`config.mk`:
```
export PLATFORM = asap7
export DESIGN_NAME = fp_mul_requester
export DESIGN_NICKNAME = d
export VERILOG_FILES = /design/src/rtl/fp_mul_requester.sv
export SDC_FILE = /design/constraint.sdc
export NUM_CORES = 1
export LEC_CHECK = 0
export ABC_CLOCK_PERIOD_IN_PS = 290
export BUFFER_PORTS_ARGS = -buffer_cell BUFx2_ASAP7_75t_R
export CAP_MARGIN = 10
export CORE_AREA = 1 1 15.3 19
export CORNER = BC
export CTS_BUF_LIST = BUFx4_ASAP7_75t_R BUFx8_ASAP7_75t_R
export DETAILED_ROUTE_END_ITERATION = 6
export DIE_AREA = 0 0 16.3 20
export GPL_TIMING_DRIVEN = 0
export HOLD_SLACK_MARGIN = 12.0
export PLACE_DENSITY = 0.55
export SETUP_SLACK_MARGIN = 5.0
export SKIP_LAST_GASP = 1
export SYNTH_ARGS = -nofsm -noshare
export SYNTH_HDL_FRONTEND = slang
export SYNTH_SLANG_ARGS = --single-unit
```
`constraint.sdc`:
```
# times in ps, capacitances in fF
create_clock -name clock -period 290 [get_ports clock]
set_input_delay 58 -clock clock [delete_from_list [all_inputs] [get_ports clock]]
set_output_delay 58 -clock clock [all_outputs]
set_load 1 [all_outputs]
```
`src/rtl/fp_mul_requester.sv`:
```
// Purpose: initiator for the start/done FP multiplier handshake; operand stream in, result stream out.
// Latency: out_valid rises (multiplier latency + 1) clocks after the accept edge; one op in flight, 1 op per (latency + 3) clks.
// Backpressure: in_ready is high only in IDLE; out_data/out_err are held until out_valid && out_ready.
module fp_mul_requester #(
    parameter int                DATA_W         = 32,
    parameter int                TIMEOUT_CYCLES = 15,
    parameter logic [DATA_W-1:0] NAN_VALUE      = 32'h7FC00000,
    parameter int                COUNT_W        = 16
) (
    input  logic               clock,
    input  logic               reset_n,
    // operand stream
    input  logic               in_valid,
    output logic               in_ready,
    input  logic [DATA_W-1:0]  in_a,
    input  logic [DATA_W-1:0]  in_b,
    // multiplier wrapper
    output logic               mul_start,
    output logic [DATA_W-1:0]  mul_dataa,
    output logic [DATA_W-1:0]  mul_datab,
    input  logic [DATA_W-1:0]  mul_result,
    input  logic               mul_done,
    // result stream
    output logic               out_valid,
    input  logic               out_ready,
    output logic [DATA_W-1:0]  out_data,
    output logic               out_err,
    // status
    output logic               busy,
    output logic [COUNT_W-1:0] op_count
);

    // Counter wide enough to hold 0 .. TIMEOUT_CYCLES-1 (and never zero bits wide).
    localparam int                CNT_W    = $clog2(TIMEOUT_CYCLES + 1);
    localparam logic [CNT_W-1:0] CNT_LAST = CNT_W'(TIMEOUT_CYCLES - 1);

    typedef enum logic [1:0] {
        ST_IDLE  = 2'd0,
        ST_ISSUE = 2'd1,
        ST_WAIT  = 2'd2,
        ST_OUT   = 2'd3
    } state_t;

    state_t           state;
    logic [CNT_W-1:0] wait_cnt;

    // Single FSM: every output is a register updated alongside the state so
    // nothing combinational reaches the multiplier or the downstream stream.
    always_ff @(posedge clock or negedge reset_n) begin
        if (!reset_n) begin
            state     <= ST_IDLE;
            in_ready  <= 1'b1;
            mul_start <= 1'b0;
            mul_dataa <= '0;
            mul_datab <= '0;
            out_valid <= 1'b0;
            out_data  <= '0;
            out_err   <= 1'b0;
            busy      <= 1'b0;
            op_count  <= '0;
            wait_cnt  <= '0;
        end else begin
            case (state)
                ST_IDLE: begin
                    // in_ready is always high here, so in_valid alone is the handshake.
                    if (in_valid) begin
                        mul_dataa <= in_a;
                        mul_datab <= in_b;
                        mul_start <= 1'b1;
                        in_ready  <= 1'b0;
                        busy      <= 1'b1;
                        state     <= ST_ISSUE;
                    end
                end
                ST_ISSUE: begin
                    // Start pulse is exactly this one cycle; operands were latched on accept.
                    mul_start <= 1'b0;
                    wait_cnt  <= '0;
                    state     <= ST_WAIT;
                end
                ST_WAIT: begin
                    wait_cnt <= wait_cnt + 1'b1;
                    // A done strobe on the final wait cycle still counts as a real result.
                    if (mul_done) begin
                        out_data  <= mul_result;
                        out_err   <= 1'b0;
                        out_valid <= 1'b1;
                        state     <= ST_OUT;
                    end else if (wait_cnt == CNT_LAST) begin
                        out_data  <= NAN_VALUE;
                        out_err   <= 1'b1;
                        out_valid <= 1'b1;
                        state     <= ST_OUT;
                    end
                end
                ST_OUT: begin
                    // A stray done strobe here (e.g. late after timeout) is deliberately ignored.
                    if (out_ready) begin
                        out_valid <= 1'b0;
                        op_count  <= op_count + 1'b1;
                        in_ready  <= 1'b1;
                        busy      <= 1'b0;
                        state     <= ST_IDLE;
                    end
                end
                default: begin
                    state     <= ST_IDLE;
                    in_ready  <= 1'b1;
                    mul_start <= 1'b0;
                    out_valid <= 1'b0;
                    busy      <= 1'b0;
                end
            endcase
        end
    end

endmodule

```
Word level (Yosys, flattened, before mapping)
Cells that the tools add are included.

cells by class
  add/subtract/negate cells = 2
  eq/ne operators = 7
  mux-type cells = 19
  reduce and logical (&&, ||, !) cells = 13

operators by type and width
  kind                                                                   number
  32-bit two-way mux                                                     2
  16-bit by 1-bit adder with 16-bit output, second input constant        1
  2-bit nonzero test                                                     5
  3-bit AND reduction                                                    3
  2-bit two-way mux                                                      4
  1-bit case mux with 2 select lines                                     4
  2-bit case mux with 4 select lines                                     1
  4-bit case mux with 2 select lines                                     1
  2-bit AND reduction                                                    4
  1-bit two-way mux                                                      7
  4-bit by 1-bit adder with 4-bit output, second input constant          1
  2-bit equality test, second input constant                             2
  4-bit equality test, second input constant                             1
  2-bit inequality test, second input constant                           2
  3-bit inequality test, second input constant                           1
  2-bit by 1-bit equality test with 1-bit output, second input constant  1
  2-bit zero test                                                        1

word-level totals
  register bits = 123
  bits of input ports = 101
  output and inout port bits = 117
  logic and storage cells = 52

Longest topological paths before layout
Gate-level depths: netlist (run 1).

  word-level depth = 4
  mapped depth = 6
  gate-level depth less buffers = 4

Worst setup path after synthesis (run 1)
OpenSTA, ideal clock, no wires.

  path kind = register to register
  from = register op_count[4]
  to = register op_count[10]
  library setup time = 15.2 ps
  data arrival time = 164.1 ps
  path slack = 110.7 ps
  stages on the path, launching flop included = 5
  path buffers = 0
  cells stage by stage = DFFASRHQNx1 > OR3x1 > OR5x2 > OR4x1 > XNOR2x1

between the ends
  longest elaborated chain between the ends = 1

RTL lines
  what                                      RTL line  source
  from (decl)                               30        output logic [COUNT_W-1:0] op_count
  from (signal assigned)                    100       op_count <= op_count + 1'b1;
  16-bit by 1-bit adder with 16-bit output  100

No other way between the ends.
A chain may end at the register's enable or synchronous reset.

Worst setup path after layout (run 1)
  from = register state[0]
  to = register out_data[7]

between the ends
  longest elaborated chain between the ends = 2

RTL lines
  what                           RTL line  source
  from (decl)                    44        state_t state;
  from (signal assigned)         51        state <= ST_IDLE;
  from (signal assigned)         72        state <= ST_ISSUE;
  from (signal assigned)         79        state <= ST_WAIT;
  2-bit equality test            63        case (state)
  2-bit AND reduction (no line)  n/a
  to (signal assigned)           85        out_data <= mul_result;
  to (decl)                      26        output logic [DATA_W-1:0] out_data,

No other way between the ends.

==> results.cfg, run 1 <==
[worst_setup_path]
required_ps = 333
path_max_fanout = 10
critPathKind = reg -> reg
reg2reg_from = state[0]$_DFFE_PN0P_
endpoint = out_data[7]$_DFFE_PN0P_
worstPathArrival_ps = 247
crit-reg2reg-capture = out_data[7]$_DFFE_PN0P_
ff2ff_setup_slack_ps = 86
crit_start = state[0]$_DFFE_PN0P_
r2r_cells = 6
startpoint_type = flip-flop
critPathCaptureType = flip-flop

[timing]
rsz0062_at_grt = no
max_freq_mhz = 4896
setup_viol = 0
hold_viol = 0
period_share_pct = 70.43
hold_slack_ps = 23.49
min_period_ps = 204.3
slew_headroom_pct = 68.92
tns_ps = 0
finalMaxSlewViolations = 0
worst_pin_slew_ps = 99.45
finClkSkew_ps = 3.225

[logic_synthesis]
synth-async-reset-ratio_pct = 100.0
synth_cell_types = 26
synth_warnings = 1
yosysSeqAreaShare_pct = 58.19
synth_top_area_cell = DFFASRHQNx1
synth_top_area_share_pct = 58.19
avgSynthCellArea_um2 = 0.1484
ys_ff_latch = 123
netlist_top_cells_area = DFFASRHQNx1 (58%), AO21x1 (7.6%), AND2x2 (7.1%)
synth_flop_cell = DFFASRHQNx1
synth_cells = 540
netlist_area_um2 = 80.13

[detailed_routing]
route.vias.total = 6023
routed_wl_um = 1933
drc = 0
drt_iter0_drc = 96
wire_per_inst_um = 1.791
ant_nets = 0
dr.pass1.iters = 4
avgViaCountPerCell = 5.582

[place]
gp_congestion = 0.5333
port_buffers = 217
dpl.hpwl_um = 1466

[die]
die_area_um2 = 326.0
num_rows = 66
initial_core_util_pct = 31.54
pin_count = 218
core_area_um2 = 254.0
dieHeight_um = 20
die_w_um = 16.30

[grt]
grt_usage_pct = 7.205
grt_overflow = 0
grt_pass1_wl_um = 2977
grt_max_degree = 54
grt_pass1_vias = 5713

[clock_network]
cts_tree = done
path_clk_slew_ps = 12
numCtsBuffers = 17
clock_latency_ps = 58
cts_buffer_depth = 2
cts-root-buf = BUFx4
h-tree-depth = 4
postCtsSetupRepairBufs = 0
cts_resized = 0
clock-sinks = 123

[worst_hold_path]
hold_class = in -> reg

[finish]
nNetsFinal = 1035
drive_gt1_share_pct = 45.62
area_growth_pct = 40.47
n_antenna_cell = 0

[pwr]
irDropWorstVdd_v = 0.005388
power.total_mw = 3.042
p_leak_nw = 53.66
pwr_density_cell_mw_per_mm2 = 27030

[run]
maxCapViolCount = 0

[status]
outcome = finished, final reports clean
## cell usage after synthesis (5+ instances only)
library cell	instances
DFFASRHQNx1	123
AND3x1	5
OR3x1	19
XNOR2x1	6
BUFx2	26
XNOR2x2	9
AND2x2	65
INVx1	125
AO21x1	70
OAI21x1	26
OR4x1	9
OA21x2	36
## where the power goes
group / switching (mW) / internal [mW] / leakage [nW] / total, mW
Sequential: 0.144 / 1.03 / 14.3 / 1.18
Combinational: 0.585 / 0.692 / 35.8 / 1.28
Clock: 0.265 / 0.322 / 3.54 / 0.588
Total: 0.994 / 2.05 / 53.7 / 3.04
## cells in the final DEF, fill, tap and decap left out, drive strengths merged
cell type / synthesis / layout
BUF: 28 / 301
INV: 126 / 138
DFFASRHQN: 123 / 123
TIEHI: 1 / 123
AO21: 70 / 70
AND2: 65 / 65
OA21: 36 / 36
OAI21: 26 / 26
OR3: 22 / 22
XNOR2: 15 / 15
OR4: 10 / 10
AND3: 5 / 5
NOR2: 3 / 3
OR2: 2 / 2
AO32: 2 / 2
OR5: 2 / 2
AND5: 1 / 1
NAND2: 1 / 1
XOR2: 1 / 1
AO22: 1 / 1
## how the worst min path moves through the flow
stage	cells after the start	start	to	slack, ps
6_report	3	in_a[16]	mul_dataa[16]$_DFFE_PN0P_	23
5_1_grt	3	in_b[10]	mul_datab[10]$_DFFE_PN0P_	19
4_1_cts	2	mul_result[9]	out_data[9]$_DFFE_PN0P_	12
3_5_place_dp	2	op_count[15]$_DFFE_PN0P_	op_count[15]$_DFFE_PN0P_	42
3_3_place_gp	2	op_count[15]$_DFFE_PN0P_	op_count[15]$_DFFE_PN0P_	42
2_1_floorplan	0	reset_n	in_ready$_DFFE_PN1P_	32
## cell type report
cell class	instances	area [um2]
Buffer	28	2.070
Clock inverter	12	0.8602
Sequential cell	123	46.63
Tap cell	132	3.849
Timing Repair Buffer	253	18.95
Clock buffer	20	3.426
Fill cell	1397	141.5
Inverter	126	5.526
Tie cell	123	5.380
Multi-Input combinational cell	262	25.86
## sequential cells by signal, indices dropped and copies added, names as in the netlist
signal	flops
out_err	1
out_valid	1
mul_datab	32
state	2
mul_dataa	32
wait_cnt	4
mul_start	1
op_count	16
busy	1
out_data	32
in_ready	1
## per-layer routing
metal  part of all wire (%)  global-route usage [%]  vias up  wire, um
M7                        0                       0        -         0
M6                        0                       0        0         0
M5                      5.6                   3.030        0       108
M4                       10                   3.671      121       202
M3                       45                   13.18      340       876
M2                       39                   15.90     3236       745
M1                        -                       -     2326         -
## repair_timing
| item | 4_1_cts | 5_1_grt |
|---|---|---|
| hold buffers | 28 | 6 |
| hold endpoints to repair | 45 | 7 |
| setup endpoints to repair | 0 | 0 |
## metrics by stage
step | area (um2) | util, % | cells | setup WS [ps]
after global placement | 105.1 | 41.39 | 1011 | 10.18
after CTS | 112.1 | 44.13 | 1073 | 83.47
after global routing | 112.6 | 44.31 | 1079 | 78.43
after floorplan | 85.47 | - | 662 | 110.7
after detailed placement | 105.8 | 41.64 | 1013 | 91.28
final | 112.6 | 44.31 | 1079 | 85.74
## cell families (layout without fill, tap and decap cells)
group,after synthesis,in the layout,share of synthesized area [%]
AND/OR/NAND/NOR,111,111,12.50
buffers and inverters,154,439,9.480
flip-flops,123,123,58.19
other,1,123,0.05459
AO/OA/AOI/OAI,135,135,16.47
XOR/XNOR,16,16,3.311
## critical path, cell delays in order, from the launching register on
cell,delay [ps]
DFFASRHQNx1,58
INVx2,18
OR3x1,27
BUFx3,24
BUFx3,29
OAI21x1,9
OA21x2,17
No activity file was read; power rests on OpenSTA's default activity.
==> run 2: changes to the inputs <==
ABC_CLOCK_PERIOD_IN_PS = 200   (was 290)
clock period = 200 ps   (was 290 ps; I/O delays follow)
==> results.cfg, run 2 (synthesized netlist as in run 1, its figures left out) <==
[status]
outcome = finished, final reports clean

[grt]
grt_overflow = 0
grt_pass1_vias = 6257
grt_max_degree = 54
grt_pass1_wl_um = 3126
grt_usage_pct = 7.474

[die]
dieHeight_um = 20
core_area_um2 = 254.0
die_area_um2 = 326.0
pin_count = 218
die_w_um = 16.30
num_rows = 66
initial_core_util_pct = 31.54

[clock_network]
clock-sinks = 123
cts_buffer_depth = 2
numCtsBuffers = 17
cts-root-buf = BUFx4
clock_latency_ps = 58
path_clk_slew_ps = 12
cts_tree = done
h-tree-depth = 4

[finish]
multi_input_area_um2 = 25.86
drive_gt1_share_pct = 50.95
seqCellArea_um2 = 46.63
fillerInstances = 1388
layout_commonest_cell = BUFx2
largest_registers = mul_dataa: 32 flops, mul_datab: 32 flops, out_data: 32 flops
area_growth_pct = 50.09
nNetsFinal = 1138
final_util_pct = 47.34
stdcell_area_um2 = 120.3
fin_cells = 1182
n_antenna_cell = 0
final_cell_mix = BUFx2 (373), INVx1 (125), DFFASRHQNx1 (123), TIEHIx1 (123), AO21x1 (70)

[timing]
setup_viol = 0
hold_slack_ps = 16.28
hold_viol = 0
finalMaxSlewViolations = 0
finClkSkew_ps = 3.317
rsz0062_at_grt = yes
tns_ps = 0
min_period_ps = 190.8
max_freq_mhz = 5241
period_share_pct = 95.41
worst_pin_slew_ps = 103.3
slew_headroom_pct = 67.71

[worst_setup_path]
path_max_fanout = 6
worstPathArrival_ps = 234
crit_slowest_cell = DFFASRHQNx1
path_cells = OR3x1, OR5x2, OR4x1, XNOR2x1
critPathMaxStageDelay_ps = 53
required_ps = 243
critPathCaptureType = flip-flop
startpoint_type = flip-flop
critPathKind = reg -> reg

[detailed_routing]
route.vias.total = 6454
ant_nets = 0
drc = 0
drt_iter0_drc = 81
wire_per_inst_um = 1.673
avgViaCountPerCell = 5.460
dr.pass1.iters = 2
routed_wl_um = 1977

[pwr]
p_leak_nw = 58.55
irDropWorstVdd_v = 0.007857
pwr_density_cell_mw_per_mm2 = 37260

[place]
post_dp_cell_area_um2 = 105.8
port_buffers = 217
dpl.hpwl_um = 1466
dp.cells = 1013
gp_congestion = 0.5333

[run]
maxCapViolCount = 0

[worst_hold_path]
hold_class = in -> async
run 2: final cells by class:
cell class / count / area share (%)
buffer: 28 / 1.794
clock buffer: 20 / 2.849
clock inverter: 12 / 0.7152
inverter: 126 / 4.595
multi-input combinational: 262 / 21.51
sequential: 123 / 38.77
tap: 132 / 3.200
tie: 123 / 4.473
timing repair buffer: 356 / 22.10
run 2: stage by stage:
stage	setup slack [ps]	power, mW
floorplan	20.72	2.923
global placement	-61.82	3.577
detailed placement	1.488	3.584
CTS	5.732	4.517
global route	2.722	4.659
finish	9.189	4.482
run 2: final timing paths:
check	start	end	slack (ps)	cells after the start
setup reg to reg	op_count[5]$_DFFE_PN0P_	op_count[10]$_DFFE_PN0P_	9	4
hold / removal	reset_n	mul_datab[26]$_DFFE_PN0P_	16	4
hold reg to reg	op_count[15]$_DFFE_PN0P_	op_count[15]$_DFFE_PN0P_	42	2
setup / recovery	op_count[5]$_DFFE_PN0P_	op_count[10]$_DFFE_PN0P_	9	4
min in group clock	in_a[16]	mul_dataa[16]$_DFFE_PN0P_	17	4
max in group asynchronous	reset_n	in_ready$_DFFE_PN1P_	133	4
run 2: layer usage:
| layer | vias up | wire length, um | track usage [%] |
|---|---|---|---|
| M7 | - | 0 | 0 |
| M1 | 2532 | - | - |
| M6 | 0 | 0 | 0 |
| M3 | 369 | 912 | 14.33 |
| M5 | 0 | 105 | 2.981 |
| M4 | 115 | 214 | 3.574 |
| M2 | 3438 | 745 | 16.04 |
run 2: power by group:
part,internal (mW),switching (mW)
clock,0.468,0.384
combinational,1.06,0.875
sequential,1.50,0.201
run 2: timing repair:
item,CTS,global route
hold buffers,133,0
setup endpoints to repair,16,20
gates resized for setup,1,3
setup buffers,2,2
endpoints found under the hold margin,116,0
pin swaps,0,1
run 2: critical path, delay by kind of cell, from the launching register on:
kind             cells  cell delay, ps
AND/OR/NAND/NOR      3             112
flip-flops           1              53
XOR/XNOR             1              10
==> run 3: changes to the inputs <==
ABC_AREA = 1   (was default)
CORE_AREA = 1 1 15.5 19.3   (was 1 1 15.3 19)
DIE_AREA = 0 0 16.5 20.3   (was 0 0 16.3 20)
PLACE_DENSITY = 0.54   (was 0.55)
==> results.cfg, run 3 <==
[pwr]
p_comb_share_pct = 43.6
swShare_pct = 33.55
p_int_mw = 3.076
clkPwrFrac_pct = 17.7
irDropWorstVdd_v = 0.007571
p_seq_share_pct = 38.8
pwr_density_cell_mw_per_mm2 = 37050
switchingPower_mw = 1.553
p_leak_nw = 59.05

[worst_setup_path]
reg2reg_from = state[1]$_DFFE_PN0P_
path_cells = INVx1, BUFx2
path_buf_inv = 2
crit-reg2reg-capture = out_data[23]$_DFFE_PN0P_
crit_family = flip-flops
r2r_cells = 6
worstPathArrival_ps = 143
path_max_fanout = 3
critPathKind = reg -> out
ff2ff_setup_slack_ps = 23
critPathCaptureType = output pin
startpoint_type = flip-flop
critPathMaxStageDelay_ps = 49
crit_slowest_cell = DFFASRHQNx1
critical_path_depth = 2
required_ps = 160

[finish]
largest_registers = mul_dataa: 32 flops, mul_datab: 32 flops, out_data: 32 flops
nNetsFinal = 1203
multi_input_area_um2 = 26.13
n_antenna_cell = 0
fillerInstances = 1494
drive_gt1_share_pct = 42.93
layout_commonest_cell = BUFx2
seqCellArea_um2 = 46.63
area_growth_pct = 52.04
final_cell_mix = BUFx2 (401), INVx1 (141), DFFASRHQNx1 (123), TIEHIx1 (123), AO21x1 (94)
final_util_pct = 47.72

[status]
outcome = finished, final reports clean

[clock_network]
postCtsSetupRepairBufs = 0
cts_buffer_depth = 2
cts-root-buf = BUFx4
clock-sinks = 123
h-tree-depth = 4
cts_tree = done
cts_hold_buf = 177
path_clk_slew_ps = 12
clock_latency_ps = 59
cts_resized = 0
numCtsBuffers = 17

[worst_hold_path]
whs_path_depth = 4
min_to = out_data[4]$_DFFE_PN0P_
hold_class = in -> reg
hp-start = mul_result[4]

[detailed_routing]
wire_per_inst_um = 1.612
dr.pass1.iters = 3
avgViaCountPerCell = 5.373
ant_nets = 0
drt_iter0_drc = 70
highest_layer = M5
route.m4.wl_um = 186
wirelength_m2_um = 719
routed_wl_um = 2007
m3_length_um = 1000
drc = 0
route.vias.total = 6689

[die]
die_w_um = 16.50
pin_count = 218
initial_core_util_pct = 31.39
die_area_um2 = 335.0
num_rows = 67
core_area_um2 = 261.8
dieHeight_um = 20.30

[logic_synthesis]
netlist_area_um2 = 82.17
avgSynthCellArea_um2 = 0.1460
synth_warnings = 1
synth_flop_cell = DFFASRHQNx1
yosysSeqAreaShare_pct = 56.74
synth_top_area_cell = DFFASRHQNx1
synth_cell_types = 26
synth-async-reset-ratio_pct = 100.0
yosysMostFrequentCell = INVx1
netlist_top_cells_area = DFFASRHQNx1 (57%), AO21x1 (10%), NOR2x1 (9.0%)
synth_cells = 563
synth_top_area_share_pct = 56.74
yosys-top-cells-count = INVx1 (141), DFFASRHQNx1 (123), AO21x1 (94)
ys_ff_latch = 123

[grt]
grt_usage_pct = 7.514
grt_pass1_wl_um = 3208
grt_pass1_vias = 6817
grt_max_degree = 56
grt_overflow = 0

[timing]
setup_viol = 0
worst_pin_slew_ps = 88.60
min_period_ps = 183.4
period_share_pct = 91.71
max_freq_mhz = 5452
finalMaxSlewViolations = 0
slew_headroom_pct = 72.31
tns_ps = 0
hold_viol = 0
finClkSkew_ps = 4.221
rsz0062_at_grt = no

[place]
dpl.hpwl_um = 1455
port_buffers = 217
gp_congestion = 0.5501

[run]
maxCapViolCount = 0
run 3: cell types whose count changed after synthesis, moves of 20 or more:
cell     before  now
AO21x1       70   94
BUFx2        26    6
NOR2x1        3   85
OAI21x1      26    1
OA21x2       36    3
AND2x2       65    4
AND3x1        5   29
run 3: worst max-delay path by stage:
stage,endpoint,slack (ps),from
finish,op_count[6],17,op_count[6]$_DFFE_PN0P_
global placement,in_ready$_DFFE_PN1P_,-72,reset_n
floorplan,op_count[7]$_DFFE_PN0P_,37,op_count[0]$_DFFE_PN0P_
detailed placement,op_count[12]$_DFFE_PN0P_,26,op_count[0]$_DFFE_PN0P_
CTS,op_count[6],13,op_count[6]$_DFFE_PN0P_
global route,op_count[6],9,op_count[6]$_DFFE_PN0P_
run 3: layout make-up:
type / instances / area share (%)
buffer: 26 / 2.474
clock buffer: 24 / 3.011
clock inverter: 4 / 0.1867
inverter: 143 / 5.030
multi-input combinational: 270 / 20.91
sequential: 123 / 37.32
tap: 134 / 3.128
tie: 123 / 4.306
timing repair buffer: 398 / 23.63
run 3: tightest hold or removal path, stage by stage:
cell    delay [ps]
BUFx2           10
BUFx2           12
AND3x1          11
AO21x1          12
run 3: kinds of logic (layout without fill, tap and decap cells):
group,Yosys count,count (layout),synth area share (%)
DFF,123,123,56.74
buffers and inverters,169,595,11.41
xor gates and xnor gates,12,12,2.342
other,1,123,0.05323
and+or+nand+nor,144,144,16.32
AOI/OAI and AO/OA,114,114,13.13
run 3: metrics by stage:
step	worst slack, ps	total power [mW]	instances	hold WS [ps]	area [um2]
CTS	13.23	4.675	1243	12.88	124.8
global placement	-72.48	3.760	1036	38.29	107.2
detailed placement	25.68	3.768	1038	38.50	107.9
finish	16.57	4.629	1245	15.66	124.9
floorplan	37.45	3.086	685	14.21	87.51
global route	9.390	4.822	1245	12.13	124.9
run 3: routing by layer:
layer  vias up  track usage [%]
M2        3551            15.73
M1        2642                -
M4         131            2.789
M7           -                0
M5           0            2.789
M6           0                0
M3         365            15.47
run 3: power groups by stage:
stage	registers (mW)	clock network, mW	logic (mW)
4_1_cts	1.80	0.839	2.04
6_report	1.80	0.817	2.02
5_1_grt	1.82	0.863	2.14
2_1_floorplan	1.79	0	1.30
3_3_place_gp	1.82	0	1.94
3_5_place_dp	1.82	0	1.95
